## config.mk

```make
export PLATFORM = asap7
export DESIGN_NAME = alu_serial_sequencer
export DESIGN_NICKNAME = d
export VERILOG_FILES = /design/src/rtl/alu_serial_sequencer.sv
export SDC_FILE = /design/constraint.sdc
export NUM_CORES = 1
export LEC_CHECK = 0
export ABC_AREA = 1
export BUFFER_PORTS_ARGS = -buffer_cell BUFx2_ASAP7_75t_R
export CORE_MARGIN = 1
export CORE_UTILIZATION = 64
export CORNER = TC
export DETAILED_ROUTE_END_ITERATION = 6
export GPL_ROUTABILITY_DRIVEN = 0
export PLACE_DENSITY = 0.88
export SLEW_MARGIN = 20
export SYNTH_ARGS = -nofsm -noshare
export SYNTH_HDL_FRONTEND = slang
export SYNTH_SLANG_ARGS = --single-unit
```

## constraint.sdc

```tcl
# times in ps, capacitances in fF
create_clock -name clk_i -period 698 [get_ports clk_i]
set_input_delay 34.9 -clock clk_i [delete_from_list [all_inputs] [get_ports clk_i]]
set_output_delay 34.9 -clock clk_i [all_outputs]
set_load 2 [all_outputs]
```

## src/rtl/alu_serial_sequencer.sv

```systemverilog
// Bit-serial 32-bit ALU: a single 1-bit slice is stepped LSB first, and the
// slice carry-out is fed back as the carry-in of the next bit.
// One operation is accepted per start/done handshake.
module alu_serial_sequencer (
  input  logic        clk_i,
  input  logic        rst_i,
  input  logic        start_i,
  input  logic [31:0] src1_i,
  input  logic [31:0] src2_i,
  input  logic [3:0]  ctrl_i,
  output logic        busy_o,
  output logic        done_o,
  output logic [31:0] result_o,
  output logic        zero_o,
  output logic        cout_o,
  output logic        overflow_o
);

  typedef enum logic [1:0] {S_IDLE, S_SHIFT, S_DONE} state_t;

  localparam logic [3:0] OP_AND = 4'b0000;
  localparam logic [3:0] OP_OR  = 4'b0001;
  localparam logic [3:0] OP_ADD = 4'b0010;
  localparam logic [3:0] OP_SUB = 4'b0110;
  localparam logic [3:0] OP_SLT = 4'b0111;
  localparam logic [3:0] OP_NOR = 4'b1100;

  // Decoded control word, in this bit order: {valid, a_invert, b_invert, sel[1:0], cin0}.
  function automatic logic [5:0] decode(input logic [3:0] op);
    case (op)
      OP_AND:  decode = 6'b1_0_0_00_0;
      OP_OR:   decode = 6'b1_0_0_01_0;
      OP_ADD:  decode = 6'b1_0_0_10_0;
      OP_SUB:  decode = 6'b1_0_1_10_1;
      OP_SLT:  decode = 6'b1_0_1_10_1;
      OP_NOR:  decode = 6'b1_1_1_00_0;
      default: decode = 6'b0_0_0_00_0;
    endcase
  endfunction

  state_t      state_q, state_d;
  logic [4:0]  cnt_q, cnt_d;
  logic [31:0] a_q, a_d, b_q, b_d, sh_q, sh_d;
  logic [3:0]  ctrl_q, ctrl_d;
  logic        carry_q, carry_d;
  logic [31:0] result_q, result_d;
  logic        zero_q, zero_d, cout_q, cout_d, ovf_q, ovf_d;

  logic [5:0]  dec_cur, dec_new;
  logic        a_bit, b_bit, s_sum, s_cout, s_out;
  logic        is_arith, is_slt, ovf31;
  logic [31:0] fin;

  assign dec_cur  = decode(ctrl_q);
  assign dec_new  = decode(ctrl_i);
  assign is_arith = (ctrl_q == OP_ADD) || (ctrl_q == OP_SUB);
  assign is_slt   = (ctrl_q == OP_SLT);

  // One ALU bit slice, operating on bit cnt of the captured operands.
  always_comb begin
    a_bit  = a_q[cnt_q] ^ dec_cur[4];
    b_bit  = b_q[cnt_q] ^ dec_cur[3];
    s_sum  = a_bit ^ b_bit ^ carry_q;
    s_cout = (a_bit & b_bit) | (a_bit & carry_q) | (b_bit & carry_q);
    case (dec_cur[2:1])
      2'b00:   s_out = a_bit & b_bit;
      2'b01:   s_out = a_bit | b_bit;
      2'b10:   s_out = s_sum;
      default: s_out = 1'b0;  // the less input stays 0 while bits are shifting
    endcase
  end

  // Next-state and datapath control for the sequencer.
  always_comb begin
    state_d  = state_q;
    cnt_d    = cnt_q;
    a_d      = a_q;
    b_d      = b_q;
    ctrl_d   = ctrl_q;
    carry_d  = carry_q;
    sh_d     = sh_q;
    result_d = result_q;
    zero_d   = zero_q;
    cout_d   = cout_q;
    ovf_d    = ovf_q;
    ovf31    = carry_q ^ s_cout;  // carry into bit 31 XOR carry out of bit 31
    fin      = {s_out, sh_q[30:0]};
    case (state_q)
      S_IDLE: begin
        if (start_i) begin
          a_d     = src1_i;
          b_d     = src2_i;
          ctrl_d  = ctrl_i;
          cnt_d   = 5'd0;
          carry_d = dec_new[0];
          sh_d    = 32'd0;
          state_d = S_SHIFT;
        end
      end
      S_SHIFT: begin
        sh_d[cnt_q] = s_out;
        carry_d     = s_cout;
        if (cnt_q == 5'd31) begin
          // The fixups are registered on the edge into DONE, so the results
          // are already valid in the cycle that done_o is high.
          if (!dec_cur[5])  fin = 32'd0;
          else if (is_slt)  fin = {31'd0, s_sum ^ ovf31};
          result_d = fin;
          zero_d   = (fin == 32'd0);
          cout_d   = is_arith & s_cout;
          ovf_d    = is_arith & ovf31;
          state_d  = S_DONE;
        end else begin
          cnt_d = cnt_q + 5'd1;
        end
      end
      default: state_d = S_IDLE;
    endcase
  end

  // State and datapath registers, with a synchronous reset.
  always_ff @(posedge clk_i) begin
    if (rst_i) begin
      state_q  <= S_IDLE;
      cnt_q    <= 5'd0;
      a_q      <= 32'd0;
      b_q      <= 32'd0;
      ctrl_q   <= 4'd0;
      carry_q  <= 1'b0;
      sh_q     <= 32'd0;
      result_q <= 32'd0;
      zero_q   <= 1'b0;
      cout_q   <= 1'b0;
      ovf_q    <= 1'b0;
    end else begin
      state_q  <= state_d;
      cnt_q    <= cnt_d;
      a_q      <= a_d;
      b_q      <= b_d;
      ctrl_q   <= ctrl_d;
      carry_q  <= carry_d;
      sh_q     <= sh_d;
      result_q <= result_d;
      zero_q   <= zero_d;
      cout_q   <= cout_d;
      ovf_q    <= ovf_d;
    end
  end

  assign busy_o     = (state_q != S_IDLE);
  assign done_o     = (state_q == S_DONE);
  assign result_o   = result_q;
  assign zero_o     = zero_q;
  assign cout_o     = cout_q;
  assign overflow_o = ovf_q;

endmodule

```

==> qor.yml, run 1 <==
global_routing:
  overflow: 0
  grt_max_degree: 105
  grt_pass1_vias: 8170
  grt_first_pass_wirelength_mm: 3.80
  grt.total_usage: 0.121
sta:
  finalWorstSetupSlack_ps: 149
  worstMarginPinSlew_ps: 307
  period_needed_ps: 549
  rsz0062_at_grt: "false"
  slew_viol_final: 0
  fin_hold_ws_ps: 7.82
  tns_ps: 0
  slew_headroom: 0.0391
  finalSetupViolCount: 0
  fin_crit_sh: 0.787
  fin_skew_ps: 5.38
  hold_viol_final: 0
  clock.fmax_ghz: 1.82
critical_path:
  crit_required_ps: 760
  crit_fanout: 33
  critical_path.cell_chain: "BUFx6f -> NAND2x1 -> INVx1 -> OAI21x1 -> AOI21x1 -> NOR2x1 -> NAND2x1 -> OAI21x1 -> NAND2x2 -> NOR2x1 -> OAI22x1 -> BUFx3 -> AOI21x1 -> OAI21x1 -> AOI21x1"
  start_kind: "flop"
  cp-end-kind: "flop"
  cp_slowest_stage_delay_ps: 115
  cp_num_buf_inv: 3
  path_delay_family: "compound AO/OA/AOI/OAI gates"
  path_class: "reg2reg"
  cp.arrival_ps: 611
  cpMaxStageDelayCell: "DFFHQNx2"
pwr:
  ir_drop_mv: 2.03
  leakagePower_uw: 0.126
  power_density_mw_per_mm2: 4480
floorplan:
  die_area_sq_um: 237
  io_pins: 108
  rows: 49
  start_util: 0.650
  die_y_um: 15.4
  coreArea_sq_um: 176
  die_x_um: 15.4
route:
  drt-wirelength-per-cell_um: 1.87
  dr_wl_m4_um: 198
  wl_mm: 2.33
  drt_iter0_drc: 165
  wl_m3_mm: 1.22
  postRouteAntennaNets: 0
  dr.pass1.iters: 4
  wl_m2_um: 819
  vias: 8635
  drc: 0
  via_per_inst: 6.92
placement:
  dp_hpwl_mm: 1.49
  pre_cts_ws_ps: 170
  place_area_sq_um: 120
  portBuffers: 107
logic_synthesis:
  yosysWarningCount: 1
  avgSynthCellArea_sq_um: 0.123
  synth_area_sq_um: 115
  ys_ff_latch: 142
  synthDistinctLibCells: 34
  ys_async_sr_fraction: 0
  ys_seq_area_frac: 0.361
  synth_cells: 931
  synthFlopType: "DFFHQNx1"
  synth.net_count: 1002
final_layout:
  final_layout_size_suffix_gt1_frac: 0.433
  synthToLayoutAreaGrowth_pct: 17.5
  final_core_util: 0.764
  fin_nets: 1207
  diodes: 0
  stdcell_area_sq_um: 135
run:
  maxCapViolCount: 0
clocking:
  cts_tree: "built"
  cts.path.max_buffers: 2
  cts_resized: 0
  cts-root-buf: "BUFx4"
  cts_buffers: 17
  cts_htree_levels: 4
  clk_pin_slew_ps: 15
  cts_sinks: 142
  clkLatencyLatePin_ps: 85
hold_path:
  hp-class: "in2reg"
run_status:
  status: "finished clean"
## area by class of cell
cell class | instances | area (sq um)
Fill cell | 781 | 41.7
Tap cell | 98 | 2.86
Clock inverter | 3 | 0.248
Inverter | 129 | 5.95
Clock buffer | 29 | 4.81
Timing Repair Buffer | 249 | 18.4
Sequential cell | 142 | 41.4
Multi-Input combinational cell | 597 | 61.1
## timing repair
| item | CTS | global route |
|---|---|---|
| hold buffers | 135 | 1 |
| hold endpoints to repair | 68 | 1 |
| setup buffers | 0 | 0 |
## cells in the final DEF (no fill, tap or decap), drive strengths merged
master  count
AND3       15
NOR3        4
BUF       278
AND4        5
AO32        1
NOR2       61
AO21       34
DFFHQN    142
NAND2     111
OAI22       1
OAI21      56
AND2       43
INV       132
XOR2        2
OR3        26
OA211      49
NAND3       3
AOI21      76
OA21      101
AOI211      7
OR4         2
## cell families (layout without fill, tap and decap cells)
family,after synthesis,count (layout),share of synthesized area
buffers and inverters,192,410,0.107
flip-flops,142,142,0.361
AND/OR/NAND/NOR,270,270,0.217
XOR/XNOR,2,2,0.00305
AO/OA/AOI/OAI,325,325,0.313
## path summary, 6_finish.rpt
path               startpoint  slack (ps)           to  depth (start not counted)
hold reg to reg   result_o[3]          67  result_o[3]                          2
setup reg to reg     cnt_q[0]         149       zero_o                         15
hold / removal        start_i           8      carry_q                          4
setup / recovery     cnt_q[0]         149       zero_o                         15
## state kept, by name (all words and copies together) (netlist names)
name / count
ctrl_q: 4
carry_q: 1
cout_o: 1
cnt_q: 5
state_q: 2
result_o: 32
sh_q: 31
b_q: 32
overflow_o: 1
zero_o: 1
a_q: 32
## worst register-to-register path: cells and delay by family (launching register included)
family | cells | stage delay, ps
flops | 1 | 115
simple gates | 5 | 111
compound gates | 7 | 184
buf+inv | 3 | 118
## power breakdown
| group | internal, uW | switching [uW] | total (uW) |
|---|---|---|---|
| clock | 138 | 93.3 | 231 |
| sequential | 255 | 9.28 | 264 |
| combinational | 47.4 | 60.8 | 108 |
## routing by layer
layer,part of all wire,vias to the layer above,GRT usage
M7,0,-,0
M4,0.085,96,0.0339
M1,-,3465,-
M3,0.52,498,0.255
M2,0.35,4576,0.256
M6,0,0,0
M5,0.042,0,0.0441
## metrics by stage
| stage | std cells | total power, uW |
|---|---|---|
| global route | 1247 | 616 |
| CTS | 1246 | 600 |
| global placement | 1079 | 364 |
| finish | 1247 | 604 |
| detailed placement | 1079 | 364 |
| floorplan | 931 | 359 |
## cells in the mapped netlist (12+ instances only)
cell / number / area share
OAI21x1: 56 / 0.057
NAND2x1: 103 / 0.079
AND2x2: 42 / 0.032
OR3x1: 26 / 0.020
OA21x2: 101 / 0.090
AO21x1: 34 / 0.026
BUFx2: 45 / 0.029
NOR2x1: 60 / 0.046
INVx1: 121 / 0.046
DFFHQNx1: 142 / 0.36
OA211x2: 49 / 0.050
AOI21x1: 76 / 0.077
AND3x1: 12 / 0.0091
Power figures use the tool's default switching activity.
==> run 2: changes to the inputs <==
--- a/config.mk
+++ b/config.mk
@@ -8,11 +8,11 @@
 export ABC_AREA = 1
 export BUFFER_PORTS_ARGS = -buffer_cell BUFx2_ASAP7_75t_R
 export CORE_MARGIN = 1
-export CORE_UTILIZATION = 64
+export CORE_UTILIZATION = 59
 export CORNER = TC
 export DETAILED_ROUTE_END_ITERATION = 6
 export GPL_ROUTABILITY_DRIVEN = 0
-export PLACE_DENSITY = 0.88
+export PLACE_DENSITY = 0.82
 export SLEW_MARGIN = 20
 export SYNTH_ARGS = -nofsm -noshare
 export SYNTH_HDL_FRONTEND = slang
==> constraint.sdc (replaced) <==
# times in ps, capacitances in fF
create_clock -name clk_i -period 552 [get_ports clk_i]
set_input_delay 27.6 -clock clk_i [delete_from_list [all_inputs] [get_ports clk_i]]
set_output_delay 27.6 -clock clk_i [all_outputs]
set_load 2 [all_outputs]
==> run 2 against run 1 <==
Against the previous run: worst hold slack worse by 3.0 ps; combinational power up 32%; clock skew increased by 0.64 ps; global-route usage fell by 0.45 points; final area is 2.5% higher; critical endpoint unchanged.
==> qor.yml, run 2 (synthesized netlist as in run 1, its figures left out) <==
run_status:
  status: "finished clean"
clocking:
  cts_sinks: 142
  clk_pin_slew_ps: 15
  cts_tree: "built"
  cts-root-buf: "BUFx4"
  clkLatencyLatePin_ps: 84
  cts_buffers: 17
  cts_htree_levels: 4
  cts.path.max_buffers: 2
  cts_setup_buffers: 0
sta:
  slew_headroom: 0.336
  slew_viol_final: 0
  tns_ps: 0
  fin_skew_ps: 6.02
  finalSetupViolCount: 0
  clock.fmax_ghz: 2.17
  worstMarginPinSlew_ps: 212
  rsz0062_at_grt: "false"
  fin_crit_sh: 0.834
  period_needed_ps: 460
  hold_viol_final: 0
route:
  postRouteAntennaNets: 0
  dr_wl_m4_um: 182
  wl_mm: 2.37
  dr.pass1.iters: 6
  wl_m3_mm: 1.26
  via_per_inst: 6.80
  drt-wirelength-per-cell_um: 1.84
  drt_iter0_drc: 121
  drc: 0
  vias: 8754
  wl_m2_um: 848
critical_path:
  crit_required_ps: 623
  cp-end-kind: "flop"
  cp.arrival_ps: 531
  crit_fanout: 24
  start_kind: "flop"
  path_class: "reg2reg"
pwr:
  power_density_mw_per_mm2: 5760
  ir_drop_mv: 2.24
  leakagePower_uw: 0.130
final_layout:
  fin_nets: 1243
  synthToLayoutAreaGrowth_pct: 20.4
  diodes: 0
  layout_common_cells: "BUFx2, DFFHQNx1, INVx1"
  final_layout_size_suffix_gt1_frac: 0.451
  final_common_cell: "BUFx2"
  stdcell_area_sq_um: 138
floorplan:
  coreArea_sq_um: 191
  die_y_um: 15.9
  rows: 51
  io_pins: 108
  start_util: 0.601
  die_x_um: 15.9
  die_area_sq_um: 254
global_routing:
  grt_pass1_vias: 8357
  grt_first_pass_wirelength_mm: 3.81
  overflow: 0
  grt_max_degree: 59
  grt.total_usage: 0.117
placement:
  dp_hpwl_mm: 1.55
  portBuffers: 107
  place_area_sq_um: 120
hold_path:
  hp-class: "in2reg"
run:
  maxCapViolCount: 0
## run 2: worst paths after layout
| kind | from | to | slack [ps] | cells after the start |
|---|---|---|---|---|
| max | ctrl_q[0] | zero_o | 92 | 14 |
| min | ctrl_i[3] | ctrl_q[3] | 5 | 4 |
| max reg2reg | ctrl_q[0] | zero_o | 92 | 14 |
| min reg2reg | result_o[3] | result_o[3] | 66 | 2 |
## run 2: what timing repair did
action,in CTS,in global routing
gates resized for setup,0,0
endpoints found under the hold margin,69,4
hold buffers,163,4
## run 2: through the flow
| step | utilization | power (uW) | hold slack, ps | setup WS [ps] | cells |
|---|---|---|---|---|---|
| 2_1_floorplan | - | 454 | 38.4 | 170 | 931 |
| 3_3_place_gp | 0.630 | 461 | 54.9 | 108 | 1088 |
| 3_5_place_dp | 0.630 | 462 | 55.0 | 104 | 1088 |
| 4_1_cts | 0.722 | 793 | 0.195 | 95.1 | 1283 |
| 5_1_grt | 0.723 | 812 | 0.450 | 75.0 | 1287 |
| 6_report | 0.723 | 795 | 4.82 | 91.5 | 1287 |
## run 2: report_power, final
group	leakage, uW	switching [uW]	total [uW]	internal, uW
clock	0.00818	123	319	196
combinational	0.0906	80.0	143	63.3
sequential	0.0317	10.4	333	322
total	0.130	213	795	582
## run 2: final cells by class
type	instances	area, sq um
multi-input cells	597	61.1
repair buffers	285	21.1
well taps	102	2.97
clock buffers	27	5.21
flip-flops and latches	142	41.4
inverters	129	5.95
clock inverters	5	0.423
fillers	925	52.9
## run 2: metal layers
metal / vias to the layer above / track usage / part of all wire
M5: 0 / 0.0323 / 0.030
M2: 4717 / 0.243 / 0.36
M7: - / 0 / 0
M6: 0 / 0 / 0
M3: 420 / 0.258 / 0.53
M1: 3538 / - / -
M4: 79 / 0.0306 / 0.077
## run 2: critical path, stage by stage (launching register included)
cell and delay (ps):
DFFHQNx1 65, INVx1 27, OR4x2 53, NAND2x1 27
NOR2x1 29, NOR2x2 52, INVx3 49, NOR2x1 29
NOR3x1 24, NAND2x1 19, NOR2x1 13, NAND2x1 17
NOR2x1 15, OAI21x1 11, AOI21x1 12
